This run uses the ASAP7 PDK with modified .lib files. The gates' delay, capacitance and power values were changed, so the results differ from those of the original ASAP7. The other PDK files (.lef, .gds, wire RC) are unchanged.

### config.mk
export PLATFORM = asap7
export DESIGN_NAME = mdiv_host_seq_flat
export DESIGN_NICKNAME = d
export VERILOG_FILES = /design/src/rtl/mdiv_host_seq_if.sv /design/src/rtl/mdiv_host_seq.sv /design/src/flat_wrapper.sv
export SDC_FILE = /design/constraint.sdc
export NUM_CORES = 2
export LEC_CHECK = 0
export ABC_AREA = 1
export BC_NLDM_LIB_FILES = /design/modified/asap7sc7p5t_AO_RVT_FF_nldm_211120.lib /design/modified/asap7sc7p5t_INVBUF_RVT_FF_nldm_220122.lib /design/modified/asap7sc7p5t_OA_RVT_FF_nldm_211120.lib /design/modified/asap7sc7p5t_SIMPLE_RVT_FF_nldm_211120.lib /design/modified/asap7sc7p5t_SEQ_RVT_FF_nldm_220123.lib
export BUFFER_PORTS_ARGS = -buffer_cell BUFx2_ASAP7_75t_R
export CAP_MARGIN = 15
export CORE_MARGIN = 1
export CORE_UTILIZATION = 59
export CORNER = BC
export DETAILED_ROUTE_END_ITERATION = 12
export PLACE_DENSITY = 0.83
export SLEW_MARGIN = 20
export SYNTH_ARGS = -nofsm -noshare
export SYNTH_HDL_FRONTEND = slang
export SYNTH_SLANG_ARGS = --single-unit
export TNS_END_PERCENT = 50
### constraint.sdc
# times in ps, capacitances in fF
create_clock -name clk -period 5570 [get_ports clk]
set_input_delay 0 -clock clk [delete_from_list [all_inputs] [get_ports clk]]
set_output_delay 0 -clock clk [all_outputs]
set_load 0.5 [all_outputs]
### src/rtl/mdiv_host_seq_if.sv
// Core-side bus between the host sequencer and the MINV_MDIV core.
// master = sequencer (loads, start, read strobes); slave = core.
interface mdiv_host_seq_if;
   logic [31:0] datain;
   logic        loada;
   logic        loadb;
   logic        loadp;
   logic        minv_mdiv;
   logic        minv_mdiv_en;
   logic        outx1;
   logic        outx2;
   logic [31:0] regx1out;
   logic [31:0] regx2out;
   logic        minv_mdiv_rdy;
   logic        minv_mdiv_flag;

   modport master (
      output datain, loada, loadb, loadp,
      output minv_mdiv, minv_mdiv_en, outx1, outx2,
      input  regx1out, regx2out,
      input  minv_mdiv_rdy, minv_mdiv_flag
   );

   modport slave (
      input  datain, loada, loadb, loadp,
      input  minv_mdiv, minv_mdiv_en, outx1, outx2,
      output regx1out, regx2out,
      output minv_mdiv_rdy, minv_mdiv_flag
   );
endinterface

### src/rtl/mdiv_host_seq.sv
// Host sequencer for MINV_MDIV: streams p, a, (b) 32 bits per cycle,
// fires the core, waits for ready with a watchdog and drains the result.
// Ports: clk/rst; start/mode/op_a/op_b/op_p host request; busy/done/err/
// result host status; core = core-side bus (mdiv_host_seq_if.master).
module mdiv_host_seq #(
   parameter int WORDS   = 8,
   parameter int TIMEOUT = 4096
) (
   input  logic                  clk,
   input  logic                  rst,
   input  logic                  start,
   input  logic                  mode,
   input  logic [32*WORDS-1:0]   op_a,
   input  logic [32*WORDS-1:0]   op_b,
   input  logic [32*WORDS-1:0]   op_p,
   output logic                  busy,
   output logic                  done,
   output logic                  err,
   output logic [32*WORDS-1:0]   result,
   mdiv_host_seq_if.master       core
);

   localparam int CW = (WORDS > 1) ? $clog2(WORDS) : 1;
   localparam int TW = (TIMEOUT > 1) ? $clog2(TIMEOUT) : 1;
   localparam int OW = 32 * WORDS;

   localparam logic [CW-1:0] CNT_LAST = CW'(WORDS - 1);
   localparam logic [TW-1:0] TMO_LAST = TW'(TIMEOUT - 1);

   localparam logic [2:0] S_IDLE = 3'd0;
   localparam logic [2:0] S_LD_P = 3'd1;
   localparam logic [2:0] S_LD_A = 3'd2;
   localparam logic [2:0] S_LD_B = 3'd3;
   localparam logic [2:0] S_GO   = 3'd4;
   localparam logic [2:0] S_WAIT = 3'd5;
   localparam logic [2:0] S_RD   = 3'd6;
   localparam logic [2:0] S_FIN  = 3'd7;

   logic [2:0]    state;
   logic [2:0]    nxt;
   logic [CW-1:0] cnt;
   logic [CW-1:0] nxt_cnt;
   logic [CW-1:0] cnt_inc;
   logic          cnt_last;
   logic [TW-1:0] tcnt;
   logic          tmo;
   logic          sel;
   logic          nxt_sel;
   logic          minv_q;
   logic [OW-1:0] a_q;
   logic [OW-1:0] b_q;
   logic [OW-1:0] p_q;
   logic [OW-1:0] src;
   logic          accept;

   assign accept   = (state == S_IDLE) && start;
   assign cnt_last = (cnt == CNT_LAST);
   assign cnt_inc  = cnt_last ? '0 : cnt + 1'b1;

   assign core.minv_mdiv = minv_q;

   always_comb begin
      nxt     = state;
      nxt_cnt = cnt;
      tmo     = 1'b0;
      case (state)
         S_IDLE: begin
            if (start) begin
               nxt     = S_LD_P;
               nxt_cnt = '0;
            end
         end
         S_LD_P: begin
            nxt_cnt = cnt_inc;
            if (cnt_last) nxt = S_LD_A;
         end
         S_LD_A: begin
            nxt_cnt = cnt_inc;
            if (cnt_last) nxt = minv_q ? S_GO : S_LD_B;
         end
         S_LD_B: begin
            nxt_cnt = cnt_inc;
            if (cnt_last) nxt = S_GO;
         end
         S_GO: nxt = S_WAIT;
         S_WAIT: begin
            // tcnt==0 is the first WAIT cycle: a ready left over
            // from the previous job must not be taken.
            if ((tcnt != '0) && core.minv_mdiv_rdy) begin
               nxt = S_RD;
            end else if (tcnt == TMO_LAST) begin
               nxt = S_FIN;
               tmo = 1'b1;
            end
         end
         S_RD: begin
            nxt_cnt = cnt_inc;
            if (cnt_last) nxt = S_FIN;
         end
         S_FIN:   nxt = S_IDLE;
         default: nxt = S_IDLE;
      endcase
   end

   // Operand feeding the next load cycle; on the accepting edge the
   // latch is not yet written, so p comes straight from the port.
   always_comb begin
      src = '0;
      case (nxt)
         S_LD_P:  src = (state == S_IDLE) ? op_p : p_q;
         S_LD_A:  src = a_q;
         S_LD_B:  src = b_q;
         default: src = '0;
      endcase
   end

   assign nxt_sel = (state == S_WAIT) ? core.minv_mdiv_flag : sel;

   always_ff @(posedge clk or posedge rst) begin
      if (rst) begin
         state             <= S_IDLE;
         cnt               <= '0;
         tcnt              <= '0;
         sel               <= 1'b0;
         minv_q            <= 1'b0;
         a_q               <= '0;
         b_q               <= '0;
         p_q               <= '0;
         busy              <= 1'b0;
         done              <= 1'b0;
         err               <= 1'b0;
         result            <= '0;
         core.datain       <= '0;
         core.loada        <= 1'b0;
         core.loadb        <= 1'b0;
         core.loadp        <= 1'b0;
         core.minv_mdiv_en <= 1'b0;
         core.outx1        <= 1'b0;
         core.outx2        <= 1'b0;
      end else begin
         state <= nxt;
         cnt   <= nxt_cnt;
         sel   <= nxt_sel;

         if (accept) begin
            a_q    <= op_a;
            b_q    <= op_b;
            p_q    <= op_p;
            minv_q <= mode;
            err    <= 1'b0;
         end else if (nxt == S_IDLE) begin
            minv_q <= 1'b0;
         end

         if (tmo) err <= 1'b1;

         if (state == S_GO) tcnt <= '0;
         else if (state == S_WAIT) tcnt <= tcnt + 1'b1;

         if (state == S_RD)
            result[{cnt, 5'd0} +: 32] <= sel ? core.regx2out
                                             : core.regx1out;

         busy              <= (nxt != S_IDLE);
         done              <= (nxt == S_FIN);
         core.loadp        <= (nxt == S_LD_P);
         core.loada        <= (nxt == S_LD_A);
         core.loadb        <= (nxt == S_LD_B);
         core.minv_mdiv_en <= (nxt == S_GO);
         core.outx1        <= (nxt == S_RD) && !nxt_sel;
         core.outx2        <= (nxt == S_RD) && nxt_sel;
         core.datain       <= src[{nxt_cnt, 5'd0} +: 32];
      end
   end

endmodule

### src/flat_wrapper.sv
// flat-port wrapper written by rule: the top's interface ports become plain ports
module mdiv_host_seq_flat 
#(
   parameter int WORDS   = 8,
   parameter int TIMEOUT = 4096
)
  (clk, rst, start, mode, op_a, op_b, op_p, busy, done, err, result, core_datain, core_loada, core_loadb, core_loadp, core_minv_mdiv, core_minv_mdiv_en, core_outx1, core_outx2, core_regx1out, core_regx2out, core_minv_mdiv_rdy, core_minv_mdiv_flag);
  mdiv_host_seq_if core_i ();
  input  logic clk;
  input  logic rst;
  input  logic start;
  input  logic mode;
  input  logic [32*WORDS-1:0] op_a;
  input  logic [32*WORDS-1:0] op_b;
  input  logic [32*WORDS-1:0] op_p;
  output logic busy;
  output logic done;
  output logic err;
  output logic [32*WORDS-1:0] result;
  output wire logic [$bits(core_i.datain)-1:0] core_datain;
  output wire logic [$bits(core_i.loada)-1:0] core_loada;
  output wire logic [$bits(core_i.loadb)-1:0] core_loadb;
  output wire logic [$bits(core_i.loadp)-1:0] core_loadp;
  output wire logic [$bits(core_i.minv_mdiv)-1:0] core_minv_mdiv;
  output wire logic [$bits(core_i.minv_mdiv_en)-1:0] core_minv_mdiv_en;
  output wire logic [$bits(core_i.outx1)-1:0] core_outx1;
  output wire logic [$bits(core_i.outx2)-1:0] core_outx2;
  input wire logic [$bits(core_i.regx1out)-1:0] core_regx1out;
  input wire logic [$bits(core_i.regx2out)-1:0] core_regx2out;
  input wire logic [$bits(core_i.minv_mdiv_rdy)-1:0] core_minv_mdiv_rdy;
  input wire logic [$bits(core_i.minv_mdiv_flag)-1:0] core_minv_mdiv_flag;
  assign core_datain = core_i.datain;
  assign core_loada = core_i.loada;
  assign core_loadb = core_i.loadb;
  assign core_loadp = core_i.loadp;
  assign core_minv_mdiv = core_i.minv_mdiv;
  assign core_minv_mdiv_en = core_i.minv_mdiv_en;
  assign core_outx1 = core_i.outx1;
  assign core_outx2 = core_i.outx2;
  assign core_i.regx1out = core_regx1out;
  assign core_i.regx2out = core_regx2out;
  assign core_i.minv_mdiv_rdy = core_minv_mdiv_rdy;
  assign core_i.minv_mdiv_flag = core_minv_mdiv_flag;
  mdiv_host_seq #(.WORDS(WORDS), .TIMEOUT(TIMEOUT)) u_core (.clk(clk), .rst(rst), .start(start), .mode(mode), .op_a(op_a), .op_b(op_b), .op_p(op_p), .busy(busy), .done(done), .err(err), .result(result), .core(core_i));
endmodule
### asap7_excerpts/config.mk
# Excerpt of asap7/config.mk
# The design's config.mk overrides what is set with ?=.
export DONT_USE_CELLS          = *x1p*_ASAP7* *xp*_ASAP7*
export DONT_USE_CELLS          += SDF* ICG*
export IO_PLACER_H             ?= M4
export IO_PLACER_V             ?= M5
export MIN_ROUTING_LAYER       ?= M2
export MIN_CLK_ROUTING_LAYER   ?= M4
export MAX_ROUTING_LAYER       ?= M7
### asap7_excerpts/tech.lef
# Excerpt of asap7/lef/asap7_tech_1x_201209.lef
LAYER M1
  TYPE ROUTING ;
  DIRECTION VERTICAL ;
  PITCH 0.036 ;
  WIDTH 0.018 ;
END M1
LAYER M2
  TYPE ROUTING ;
  DIRECTION HORIZONTAL ;
  WIDTH 0.018 ;
  PITCH 0.045 0.036 ;
END M2
LAYER M3
  TYPE ROUTING ;
  DIRECTION VERTICAL ;
  PITCH 0.036 ;
  WIDTH 0.018 ;
END M3
LAYER M4
  TYPE ROUTING ;
  DIRECTION HORIZONTAL ;
  PITCH 0.048 ;
  WIDTH 0.024 ;
END M4
LAYER M5
  TYPE ROUTING ;
  DIRECTION VERTICAL ;
  PITCH 0.048 ;
  WIDTH 0.024 ;
END M5
LAYER M6
  TYPE ROUTING ;
  DIRECTION HORIZONTAL ;
  PITCH 0.064 ;
  WIDTH 0.032 ;
END M6
LAYER M7
  TYPE ROUTING ;
  DIRECTION VERTICAL ;
  PITCH 0.064 ;
  WIDTH 0.032 ;
  TYPE ROUTING ;
  DIRECTION VERTICAL ;
END M7
# Excerpt of asap7/lef/asap7sc7p5t_28_R_1x_220121a.lef
SITE asap7sc7p5t
  CLASS CORE ;
  SIZE 0.054 BY 0.270 ;
END asap7sc7p5t
### asap7_excerpts/setRC.tcl
# Excerpt of asap7/setRC.tcl
# kohm/um and fF/um, for estimates until the routed wires are extracted.
set_layer_rc -layer M2 -resistance 4.62311E-02 -capacitance 1.84542E-01
set_layer_rc -layer M3 -resistance 3.63251E-02 -capacitance 1.53955E-01
set_layer_rc -layer M4 -resistance 2.03083E-02 -capacitance 1.89434E-01
set_layer_rc -layer M5 -resistance 1.93005E-02 -capacitance 1.71593E-01
set_layer_rc -layer M6 -resistance 1.18619E-02 -capacitance 1.76146E-01
set_layer_rc -layer M7 -resistance 1.25311E-02 -capacitance 1.47030E-01
set_wire_rc -signal -resistance 3.23151E-02 -capacitance 1.73323E-01
set_wire_rc -clock -resistance 5.13971E-02 -capacitance 1.44549E-01
### asap7_excerpts/modified/cells.lib
/* Modified .lib (not the original ASAP7 values) */
/* Excerpt of the modified library that the flow read. It holds, for a selection of cell families,
   the type with the most instances after synthesis. Some cells of the worst setup path after layout
   are included. Delay tables are given for some arcs of that path, cut to the rows and columns near
   its slews and loads. Where several tables fit an arc's edges, the slowest sets its delay; tables
   that set no delay on this path are left out. Further tables are examples, with their first few
   index points only. All files have the units and conditions of the first. Everything else is left
   out. */
/* /design/modified/asap7sc7p5t_AO_RVT_FF_nldm_211120.lib (modified) */
library (asap7sc7p5t_AO_RVT_FF_nldm_211120) {
  delay_model : table_lookup;
  capacitive_load_unit (1,ff);
  leakage_power_unit : "1pW";
  time_unit : "1ps";
  voltage_unit : "1V";
  nom_voltage : 0.77;
  lu_table_template (delay_template_7x7_x1) {
    variable_1 : input_net_transition;
    variable_2 : total_output_net_capacitance;
  }
  power_lut_template (power_template_7x7_x1) {
    variable_1 : input_transition_time;
    variable_2 : total_output_net_capacitance;
  }
  cell (AO21x1_ASAP7_75t_R) {
    area : 0.08748;
    leakage_power () {
      value : 73.8136;
    }
    pin (Y) {
      direction : output;
      function : "(A1 * A2) + (B)";
      internal_power () {
        related_pin : "B";
        when : "(!A1 * !A2)";
        rise_power (power_template_7x7_x1) {
          index_1 ("5, 10");
          index_2 ("0.72, 1.44");
          values ( \
            "0.0946679, 0.0991215", \
            "0.0901223, 0.093787" \
          );
        }
      }
    }
    pin (A1) {
      direction : input;
      capacitance : 0.551807;
      rise_capacitance : 0.551807;
      fall_capacitance : 0.544321;
    }
    pin (A2) {
      direction : input;
      capacitance : 0.564414;
      rise_capacitance : 0.564414;
      fall_capacitance : 0.564261;
    }
    pin (B) {
      direction : input;
      capacitance : 0.564672;
      rise_capacitance : 0.557868;
      fall_capacitance : 0.564672;
    }
  }
  cell (AOI21x1_ASAP7_75t_R) {
    area : 0.11664;
    pin (Y) {
      direction : output;
      function : "(!A1 * !B) + (!A2 * !B)";
      timing () {
        related_pin : "B";
        timing_sense : negative_unate;
        timing_type : combinational;
        when : "(A1 * !A2)";
        cell_rise (delay_template_7x7_x1) {
          index_1 ("20, 40");
          index_2 ("0.72, 1.44, 2.88, 5.76");
          values ( \
            "14.992, 18.1497, 23.4252, 33.1316", \
            "19.1949, 23.3454, 30.2562, 41.4863" \
          );
        }
      }
    }
    pin (A1) {
      direction : input;
      capacitance : 1.10341;
      rise_capacitance : 1.08872;
      fall_capacitance : 1.10341;
    }
    pin (A2) {
      direction : input;
      capacitance : 0.969895;
      rise_capacitance : 0.969068;
      fall_capacitance : 0.969895;
    }
    pin (B) {
      direction : input;
      capacitance : 1.10504;
      rise_capacitance : 1.10504;
      fall_capacitance : 1.10283;
    }
  }
}
/* /design/modified/asap7sc7p5t_INVBUF_RVT_FF_nldm_220122.lib (modified) */
library (asap7sc7p5t_INVBUF_RVT_FF_nldm_211120) {
  lu_table_template (delay_template_7x7_x1) {
    variable_1 : input_net_transition;
    variable_2 : total_output_net_capacitance;
  }
  cell (BUFx16f_ASAP7_75t_R) {
    area : 0.32076;
    pin (Y) {
      direction : output;
      function : "A";
      timing () {
        related_pin : "A";
        timing_sense : positive_unate;
        timing_type : combinational;
        cell_rise (delay_template_7x7_x1) {
          index_1 ("80, 160, 320");
          index_2 ("46.08, 92.16");
          values ( \
            "31.485, 39.3705", \
            "37.6647, 45.5107", \
            "45.0732, 53.203" \
          );
        }
      }
    }
    pin (A) {
      direction : input;
      capacitance : 2.98712;
      rise_capacitance : 2.9867;
      fall_capacitance : 2.98712;
    }
  }
  cell (BUFx2_ASAP7_75t_R) {
    area : 0.0729;
    leakage_power () {
      value : 40.0102;
    }
    pin (Y) {
      direction : output;
      function : "A";
    }
    pin (A) {
      direction : input;
      capacitance : 0.663598;
      rise_capacitance : 0.663598;
      fall_capacitance : 0.663212;
    }
  }
  cell (INVx1_ASAP7_75t_R) {
    area : 0.04374;
    leakage_power () {
      value : 15.9819;
    }
    pin (Y) {
      direction : output;
      function : "!A";
    }
    pin (A) {
      direction : input;
      capacitance : 0.526461;
      rise_capacitance : 0.526432;
      fall_capacitance : 0.526461;
    }
  }
  cell (INVx3_ASAP7_75t_R) {
    area : 0.0729;
    pin (Y) {
      direction : output;
      function : "!A";
      timing () {
        related_pin : "A";
        timing_sense : negative_unate;
        timing_type : combinational;
        cell_rise (delay_template_7x7_x1) {
          index_1 ("40, 80");
          index_2 ("23.04, 46.08");
          values ( \
            "33.9977, 53.1879", \
            "45.3852, 66.6885" \
          );
        }
      }
    }
    pin (A) {
      direction : input;
      capacitance : 1.50878;
      rise_capacitance : 1.50818;
      fall_capacitance : 1.50878;
    }
  }
}
/* /design/modified/asap7sc7p5t_OA_RVT_FF_nldm_211120.lib (modified) */
library (asap7sc7p5t_OA_RVT_FF_nldm_211120) {
  lu_table_template (delay_template_7x7_x1) {
    variable_1 : input_net_transition;
    variable_2 : total_output_net_capacitance;
  }
  cell (OAI21x1_ASAP7_75t_R) {
    area : 0.11664;
    leakage_power () {
      value : 51.2818;
    }
    pin (Y) {
      direction : output;
      function : "(!A1 * !A2) + (!B)";
      timing () {
        related_pin : "A2";
        timing_sense : negative_unate;
        timing_type : combinational;
        cell_fall (delay_template_7x7_x1) {
          index_1 ("5, 10, 20");
          index_2 ("0.72, 1.44, 2.88");
          values ( \
            "6.81618, 8.46407, 11.6946", \
            "7.81428, 9.5714, 12.8191", \
            "9.28577, 11.2712, 14.8364" \
          );
        }
      }
    }
    pin (A1) {
      direction : input;
      capacitance : 1.17725;
      rise_capacitance : 1.17725;
      fall_capacitance : 1.16367;
    }
    pin (A2) {
      direction : input;
      capacitance : 1.02497;
      rise_capacitance : 1.02373;
      fall_capacitance : 1.02497;
    }
    pin (B) {
      direction : input;
      capacitance : 1.30995;
      rise_capacitance : 1.30936;
      fall_capacitance : 1.30995;
    }
  }
}
/* /design/modified/asap7sc7p5t_SIMPLE_RVT_FF_nldm_211120.lib (modified) */
library (asap7sc7p5t_SIMPLE_RVT_FF_nldm_250407) {
  lu_table_template (delay_template_7x7) {
    variable_1 : input_net_transition;
    variable_2 : total_output_net_capacitance;
  }
  power_lut_template (power_template_7x7) {
    variable_1 : input_transition_time;
    variable_2 : total_output_net_capacitance;
  }
  cell (AND3x1_ASAP7_75t_R) {
    area : 0.08748;
    cell_leakage_power : 41.2687;
    leakage_power () {
      value : 41.2687;
    }
    pin (Y) {
      direction : output;
      function : "(A * B * C)";
      timing () {
        related_pin : "A";
        timing_sense : positive_unate;
        timing_type : combinational;
        cell_rise (delay_template_7x7) {
          index_1 ("5, 10, 20");
          index_2 ("1.44, 2.88");
          values ( \
            "13.9803, 17.3177", \
            "14.9281, 18.2604", \
            "16.8388, 20.1815" \
          );
        }
      }
      internal_power () {
        related_pin : "C";
        rise_power (power_template_7x7) {
          index_1 ("5, 10");
          index_2 ("0.72, 1.44, 2.88");
          values ( \
            "0.228139, 0.234334, 0.24181", \
            "0.221412, 0.22754, 0.23504" \
          );
        }
      }
    }
    pin (A) {
      direction : input;
      capacitance : 0.535724;
      rise_capacitance : 0.534986;
      fall_capacitance : 0.535724;
    }
    pin (B) {
      direction : input;
      capacitance : 0.502207;
      rise_capacitance : 0.502207;
      fall_capacitance : 0.493046;
    }
    pin (C) {
      direction : input;
      capacitance : 0.529242;
      rise_capacitance : 0.529242;
      fall_capacitance : 0.519452;
    }
  }
  cell (NAND2x2_ASAP7_75t_R) {
    area : 0.1458;
    cell_leakage_power : 86.1677;
    leakage_power () {
      value : 86.1677;
    }
    pin (Y) {
      direction : output;
      function : "(!A) + (!B)";
      timing () {
        related_pin : "B";
        timing_sense : negative_unate;
        timing_type : combinational;
        cell_rise (delay_template_7x7) {
          index_1 ("20, 40, 80");
          index_2 ("1.44, 2.88, 5.76");
          values ( \
            "11.289, 14.3909, 19.334", \
            "14.9525, 18.9843, 25.4726", \
            "20.4312, 25.7501, 34.2693" \
          );
        }
      }
    }
    pin (A) {
      direction : input;
      capacitance : 1.76324;
      rise_capacitance : 1.76324;
      fall_capacitance : 1.7104;
    }
    pin (B) {
      direction : input;
      capacitance : 1.86628;
      rise_capacitance : 1.86308;
      fall_capacitance : 1.86628;
    }
  }
  cell (NOR2x1_ASAP7_75t_R) {
    area : 0.08748;
    cell_leakage_power : 25.6888;
    leakage_power () {
      value : 25.6888;
    }
    pin (Y) {
      direction : output;
      function : "(!A * !B)";
      timing () {
        related_pin : "B";
        timing_sense : negative_unate;
        timing_type : combinational;
        cell_fall (delay_template_7x7) {
          index_1 ("40, 80");
          index_2 ("0.72, 1.44, 2.88");
          values ( \
            "14.3399, 18.7268, 25.8095", \
            "18.275, 24.0468, 33.3576" \
          );
        }
      }
    }
    pin (A) {
      direction : input;
      capacitance : 0.882446;
      rise_capacitance : 0.852728;
      fall_capacitance : 0.882446;
    }
    pin (B) {
      direction : input;
      capacitance : 0.894394;
      rise_capacitance : 0.894394;
      fall_capacitance : 0.892806;
    }
  }
  cell (OR3x1_ASAP7_75t_R) {
    area : 0.08748;
    cell_leakage_power : 52.4208;
    leakage_power () {
      value : 52.4208;
    }
    pin (Y) {
      direction : output;
      function : "(A) + (B) + (C)";
      timing () {
        related_pin : "A";
        timing_sense : positive_unate;
        timing_type : combinational;
        cell_rise (delay_template_7x7) {
          index_1 ("10, 20");
          index_2 ("0.72, 1.44, 2.88");
          values ( \
            "8.65807, 10.2413, 13.2108", \
            "10.1183, 11.7244, 14.7345" \
          );
        }
      }
    }
    pin (A) {
      direction : input;
      capacitance : 0.542567;
      rise_capacitance : 0.542567;
      fall_capacitance : 0.541548;
    }
    pin (B) {
      direction : input;
      capacitance : 0.508945;
      rise_capacitance : 0.499212;
      fall_capacitance : 0.508945;
    }
    pin (C) {
      direction : input;
      capacitance : 0.536402;
      rise_capacitance : 0.525525;
      fall_capacitance : 0.536402;
    }
  }
  cell (TIEHIx1_ASAP7_75t_R) {
    area : 0.04374;
    cell_leakage_power : 0.475665;
    leakage_power () {
      value : 0.475665;
    }
    pin (H) {
      direction : output;
      function : "1";
    }
  }
}
/* /design/modified/asap7sc7p5t_SEQ_RVT_FF_nldm_220123.lib (modified) */
library (asap7sc7p5t_SEQ_RVT_FF_nldm_220123) {
  lu_table_template (delay_template_7x7) {
    variable_1 : input_net_transition;
    variable_2 : total_output_net_capacitance;
  }
  power_lut_template (passive_power_template_7x1) {
    variable_1 : input_transition_time;
  }
  cell (DFFASRHQNx1_ASAP7_75t_R) {
    area : 0.37908;
    leakage_power () {
      value : 148.723;
    }
    pin (QN) {
      direction : output;
      function : "IQN";
      timing () {
        related_pin : "CLK";
        timing_sense : non_unate;
        timing_type : rising_edge;
        cell_fall (delay_template_7x7) {
          index_1 ("5, 10, 20");
          index_2 ("5.76, 11.52, 23.04");
          values ( \
            "57.5177, 73.3642, 101.652", \
            "59.0834, 74.9293, 103.192", \
            "61.9446, 77.7878, 106.045" \
          );
        }
      }
    }
    pin (CLK) {
      direction : input;
      capacitance : 0.467931;
      rise_capacitance : 0.467931;
      fall_capacitance : 0.467751;
      internal_power () {
        when : "(!D * !RESETN * !SETN * !QN)";
        rise_power (passive_power_template_7x1) {
          index_1 ("5, 10");
          values ( \
            "0.34119, 0.336253" \
          );
        }
      }
    }
    pin (D) {
      direction : input;
      capacitance : 0.579789;
      rise_capacitance : 0.579789;
      fall_capacitance : 0.577075;
    }
    pin (RESETN) {
      direction : input;
      capacitance : 0.746705;
      rise_capacitance : 0.746705;
      fall_capacitance : 0.744282;
    }
    pin (SETN) {
      direction : input;
      capacitance : 1.08295;
      rise_capacitance : 1.08076;
      fall_capacitance : 1.08295;
    }
    ff (IQN,IQNN) {
      clear : "!SETN";
      clocked_on : "CLK";
      next_state : "!D";
      preset : "!RESETN";
    }
  }
}
The following results are with the modified .lib, not the original.
# Yosys cells after proc, flatten, opt, wreduce, memory -nomap -nowiden

Cells that the tools add are included.
W data, S select, Z words.

Word-level logic and storage cells: 79
Bits of input ports: 838
Bits in registers: 1085
Output and inout port bits: 298

Add/sub/neg operators: 3
Multiplexer cells: 26
Shift operators: 3
Equality and inequality tests: 15
Reductions and logical operators: 13

Operator list:

| kind                        | count |
|---|---|
| $pmux W256 S3               | 1 |
| $bwmux W256                 | 1 |
| $mux W256                   | 1 |
| $shift A32 B10 Y256 const A | 1 |
| $shiftx A256 B9 Y32         | 1 |
| $shiftx A32 B10 Y256        | 1 |
| $mux W32                    | 1 |
| $mux W3                     | 10 |
| $eq A3 B3 Y1 const B        | 8 |
| $mux W12                    | 2 |
| $pmux W3 S8                 | 1 |
| $add A12 B1 Y12 const B     | 1 |
| $eq A12 B12 Y1 const B      | 1 |
| $eq A3 B2 Y1 const B        | 4 |
| $reduce_bool A12 Y1         | 1 |
| $neg A8 Y10                 | 1 |
| $mux W1                     | 8 |
| $eq A3 B1 Y1 const B        | 2 |
| $logic_not A3 Y1            | 2 |
| $pmux W3 S2                 | 1 |
| $reduce_bool A2 Y1          | 3 |
| $logic_and A1 B1 Y1         | 4 |
| $reduce_or A4 Y1            | 1 |
| $add A3 B1 Y3 const B       | 1 |
| other kinds (2)             | 2 |

# Longest topological paths before layout

Depth in word-level cells: 7
Gate-level depth with buffers: 14
Depth with buffers taken out: 11

# Worst setup path after synthesis

No wires, ideal clock.

Path kind: reg-to-reg
From: register u_core.state[0]
To: register u_core.core.datain[21] (netlist name)
Cell stages (with the launch flop): 13
Setup time: 15.4 ps
Buffers on the path: 3
Required time: 5554.6 ps
Setup slack: 5316.7 ps
Data arrival time: 237.9 ps
Clock period less this slack: 253.3 ps
Path through: DFFASRHQNx1 -> INVx2 -> AND3x1 -> BUFx3 -> OAI21x1 -> AOI21x1 -> BUFx3 -> BUFx2 -> AND4x1 -> OR3x1 -> AND3x1 -> OAI21x1 -> NAND2x2

Longest elaborated chain between the ends: 6
Elaborated cells between the ends (all ways): 24

Ends and longest elaborated chain:

| item                                         | line                 | text |
|---|---|---|
| start, declared                              | mdiv_host_seq.sv:39  | `logic [2:0] state;` |
| start signal, assigned                       | mdiv_host_seq.sv:141 | `state <= nxt;` |
| $mux W3                                      | mdiv_host_seq.sv:91  | `end else if (tcnt == TMO_LAST) begin` |
| $mux W3                                      | mdiv_host_seq.sv:89  | `if ((tcnt != '0) && core.minv_mdiv_rdy) begin` |
| $pmux W3 S8                                  | mdiv_host_seq.sv:66  | `case (state)` |
| $eq A3 B2 Y1 or $eq A3 B1 Y1 (tied branches) | mdiv_host_seq.sv:109 | `case (nxt)` |
| $pmux W256 S3                                | mdiv_host_seq.sv:109 |  |
| $shiftx A256 B9 Y32 (*)                      | mdiv_host_seq.sv:172 | `core.datain <= src[{nxt_cnt, 5'd0} +: 32];` |

Mark *: on every way between the ends. The rest lies on a longest branch, timed or not.
A chain may end at the register's enable or synchronous reset.

# Worst setup path after layout

From: register u_core.state[0]
To: register u_core.core.datain[6] (netlist name)

Longest elaborated chain between the ends: 6
Elaborated cells between the ends (all ways): 24

Ends and longest elaborated chain:

| item                                         | line |
|---|---|
| $mux W3                                      | mdiv_host_seq.sv:91 |
| $mux W3                                      | mdiv_host_seq.sv:89 |
| $pmux W3 S8                                  | mdiv_host_seq.sv:66 |
| $eq A3 B2 Y1 or $eq A3 B1 Y1 (tied branches) | mdiv_host_seq.sv:109 |
| $pmux W256 S3                                | mdiv_host_seq.sv:109 |
| $shiftx A256 B9 Y32 (*)                      | mdiv_host_seq.sv:172 |

Marked as above.

# Cells and area after synthesis, for the excerpt's cell types

Cells by type:

| cell             | count | area of all instances (µm²) |
|---|---|---|
| AO21x1           | 1416  | 123.872 |
| DFFASRHQNx1      | 1085  | 411.302 |
| INVx1            | 1021  | 44.659 |
| AND3x1           | 792   | 69.284 |
| BUFx2            | 580   | 42.282 |
| NOR2x1           | 376   | 32.892 |
| OR3x1            | 257   | 22.482 |
| OAI21x1          | 198   | 23.095 |
| NAND2x2          | 33    | 4.811 |
| AOI21x1          | 16    | 1.866 |
| INVx3            | 1     | 0.073 |
| TIEHIx1          | 1     | 0.044 |
| other types (14) | 923   | 89.113 |
| total            | 6699  | 865.775 |

# Slew, load and delay along the final worst setup path

Extracted parasitics: loads include the wires, and delays are computed at the effective capacitance, not at the whole load.

Path kind: reg-to-reg
Clock arrival at the launching flip-flop: 71.9 ps

Arc by arc:

| cell        | pins      | edges        | input wire delay (ps) | input transition (ps) | load capacitance (fF) | arc delay (ps) |
|---|---|---|---|---|---|---|
| DFFASRHQNx1 | CLK -> QN | rise -> fall | 0.0                   | 13.3                  | 7.07                  | 63.2 |
| AND3x4      | B -> Y    | fall -> fall | 0.8                   | 49.7                  | 73.18                 | 42.5 |
| BUFx16f     | A -> Y    | fall -> fall | 10.7                  | 88.7                  | 72.99                 | 30.8 |
| INVx3       | A -> Y    | fall -> rise | 17.8                  | 66.2                  | 25.06                 | 41.5 |
| NOR2x1      | B -> Y    | rise -> fall | 5.4                   | 64.2                  | 1.81                  | 24.0 |
| AOI21x1     | B -> Y    | fall -> rise | 0.2                   | 29.3                  | 2.44                  | 24.7 |
| BUFx6f      | A -> Y    | rise -> rise | 0.1                   | 31.2                  | 67.00                 | 18.9 |
| BUFx16f     | A -> Y    | rise -> rise | 84.8                  | 268.2                 | 87.71                 | 36.6 |
| AND4x1      | B -> Y    | rise -> rise | 61.7                  | 194.6                 | 1.14                  | 31.4 |
| OR3x1       | A -> Y    | rise -> rise | 0.1                   | 12.1                  | 1.21                  | 10.0 |
| AND3x1      | A -> Y    | rise -> rise | 0.2                   | 8.0                   | 1.68                  | 15.0 |
| OAI21x1     | A2 -> Y   | rise -> fall | 0.3                   | 12.7                  | 2.77                  | 12.9 |
| NAND2x2     | B -> Y    | fall -> rise | 0.6                   | 53.0                  | 0.88                  | 15.0 |

Data arrival time: 621.3 ps
Required time: 5625.3 ps
Setup slack: 5004.0 ps

The following results are with the modified .lib, not the original.
==> reports/qor.txt <==
Status - complete, but fails checks
Failing checks - negative hold slack, max-slew violations
Max_cap viols - 0
Mapped Cells - 6699
Slew @ Worst Pin - 355.4 ps
Total Nets Final - 13170
Top-count cell post-synth - AO21x1
First-iteration detailed-routing DRC count - 5632
Multi-input logic area - 365.8 sq um
Register area share after synthesis - 47.51%
Sw Share - 47.30%
Final core occ - 88.03%
Fraction of the mapped netlist area in simple logic gates - 24.64%
Routed Antenna Nets - 0
Routed len/inst - 3.544 um
DP Area - 970.2 sq um
DR vias/cell - 8.676
Xor/xnor cell area share of the yosys netlist - 0%
Area growth syn-to-layout - 47.99%
DRC Markers - 0
Setup Viol. Count Final - 0
Cell Rows - 141
Clock Path Buffers - 3
Pwr/cell area - 1380 nW/um^2
Fraction of layout cells with a size suffix above 1 - 45.06%
Inst Count DP - 8729
Period utilisation layout - 10.16%
Filler Cell Count - 3547
Final setup skew - 13.37 ps
Worst Path Required - 5625 ps
Switch Pwr - 0.8366 mW
Crit path time final - 566.0 ps
Area fraction of the dominant cell type after synthesis - 47.51%
TritonCTS Buffers - 49
Distinct cells, synth - 26
Comb pwr share - 62.6%
Port Buf Inserts - 1135
Number of global-route vias before repair - 76020
Vias - 110400
# H-tree levels - 2
Num Clock Sinks - 1085
FF+latch count, synth - 1085
Final TNS setup - 0 ps
GRT Residual Overflow - 0
Drt pass-1 iters - 6
TritonCTS clock tree - built
Cell taking the most area after synthesis - DFFASRHQNx1
Post-synthesis compound-gate area fraction - 17.56%
Internal power - 0.9317 mW
Commonest cells post-synth - 1416 x AO21x1, 1085 x DFFASRHQNx1, 1021 x INVx1, 792 x AND3x1, 580 x BUFx2
CP endpoint kind - register
Max_slew headroom - -11.07%
Worst vdd ir - 0.9311 mV
Worst hold slack - -20.67 ps
Overall routing resource usage - 23.57%
Ys async rst share - 100.0%
GPL Wtd Cong - 0.6455
Post-CTS setup buffer count - 0
Critical Path AT - 621 ps
Drt total wl - 45.09 mm
Clk pwr share - 9.6%
Syn_area_per_cell - 0.1292 sq um
Yosys warnings - 1
Initial Utilization - 59.48%
Mapped Area - 865.8 sq um
Clk slew on worst S/H paths - 16 ps
Pleak - 414.1 nW
Chip width - 40.31 um
First-pass GRT wire length - 47.05 mm
Largest family of logic cells by synthesized area - simple AND/OR/NAND/NOR gates
Die Footprint - 1625 sq um
Post-synthesis adder-cell area fraction - 0%
Core area - 1455 sq um
Die H - 40.31 um
Final cell count without fillers - 12720
Final Hold Vio Count - 497
Root Driver - BUFx8
Post-route cell area - 1281 sq um
Crit path launch type - register
Slew Limit Fails - 46
CP Max Fanout - 106
Class of the worst hold path - in -> reg
Clk Latency, worst-skew pair - 80 ps
Diode count - 0
Fmax - 1767 MHz
Crit path kind - reg -> reg
Largest net degree at the start of global routing - 199
Hpwl dp - 19.98 mm
Area contributors post-synth - DFFASRHQNx1 48%, AO21x1 14%, AND3x1 8.0%
Sequential share of power - 27.8%
I/O pins - 1136
Sequential cell area - 411.3 sq um
RSZ-0062 raised after global routing - no
Prevailing post-synth register cell - DFFASRHQNx1
## worst max-delay path, cell delays in order (launching register included)
cell and delay (ps):
DFFASRHQNx1 63, AND3x4 43, BUFx16f 31, INVx3 42, NOR2x1 24, AOI21x1 25
BUFx6f 19, BUFx16f 37, AND4x1 31, OR3x1 10, AND3x1 15, OAI21x1 13
NAND2x2 15
## final cells by class
type                       instances  area share (%)
timing repair buffer            5100           29.69
clock inverter                    38          0.4632
sequential                      1085           32.10
tie                             1085           3.704
clock buffer                      49           1.170
multi-input combinational       3988           28.55
tap                              353          0.8034
inverter                        1026           3.520
## stage by stage
stage | power, mW | setup WS, ps
finish | 1.769 | 5004
global route | 1.753 | 5019
CTS | 1.529 | 5068
detailed placement | 1.282 | 5095
global placement | 1.272 | 5025
floorplan | 1.159 | 3718
## layout by cell type (no fill, tap or decap), drive strengths merged
cell type / n
OR5: 1
CKINVDC: 10
OA21: 23
AND4: 519
NOR2: 376
OA211: 1
AO21: 1416
OR4: 3
AND3: 792
OAI21: 198
DFFASRHQN: 1085
OAI22: 1
AO22: 1
NAND2: 64
TIEHI: 1085
AO32: 4
AND2: 315
OR3: 257
BUF: 5149
AOI21: 16
NOR3: 1
INV: 1054
## sequential cells by signal, indices dropped and copies added, names as in the netlist, 3 cells and up
signal	count
u_core.tcnt	12
u_core.result	256
u_core.cnt	3
u_core.core.datain	32
u_core.p_q	256
u_core.b_q	256
u_core.a_q	256
u_core.state	3
## repair_timing
| item | CTS | global route |
|---|---|---|
| gates resized for setup | 0 | 0 |
| setup endpoints to repair | 0 | 0 |
| hold buffers | 1766 | 2121 |
| endpoints found under the hold margin | 1214 | 1048 |
## power groups by stage
stage	clock [mW]	combinational (mW)	sequential, mW
after floorplan	0	0.669	0.491
after global placement	0	0.793	0.478
after detailed placement	0	0.802	0.480
after CTS	0.160	0.895	0.474
after global routing	0.170	1.09	0.491
final	0.170	1.11	0.492
## routing by layer
metal	GRT usage, %	part of all wire, %	wire length, um	vias up
M1	-	-	-	32460
M3	45.29	43	19560	21030
M7	0.8252	0.54	242	-
M4	11.98	23	10400	6268
M6	0.1472	0.75	339	111
M2	47.55	18	8008	49840
M5	12.23	15	6540	677
## cell families after synthesis
group | Yosys count
other | 1
AO/OA/AOI/OAI | 1660
AND/OR/NAND/NOR | 2328
flip-flops | 1085
buffers and inverters | 1625
## path summary, 6_finish.rpt
kind	slack, ps	depth (start not counted)	to	from
setup / recovery	5004	12	u_core.core.datain[6]	u_core.state[0]
hold / removal	-21	5	u_core.b_q[1]	op_b[1]
setup reg to reg	5004	12	u_core.core.datain[6]	u_core.state[0]
hold reg to reg	43	1	u_core.err	u_core.err
max in group asynchronous	5226	13	u_core.b_q[116]	rst
min in group asynchronous	8	10	u_core.p_q[213]	rst
(Power assumes the default switching activity.)
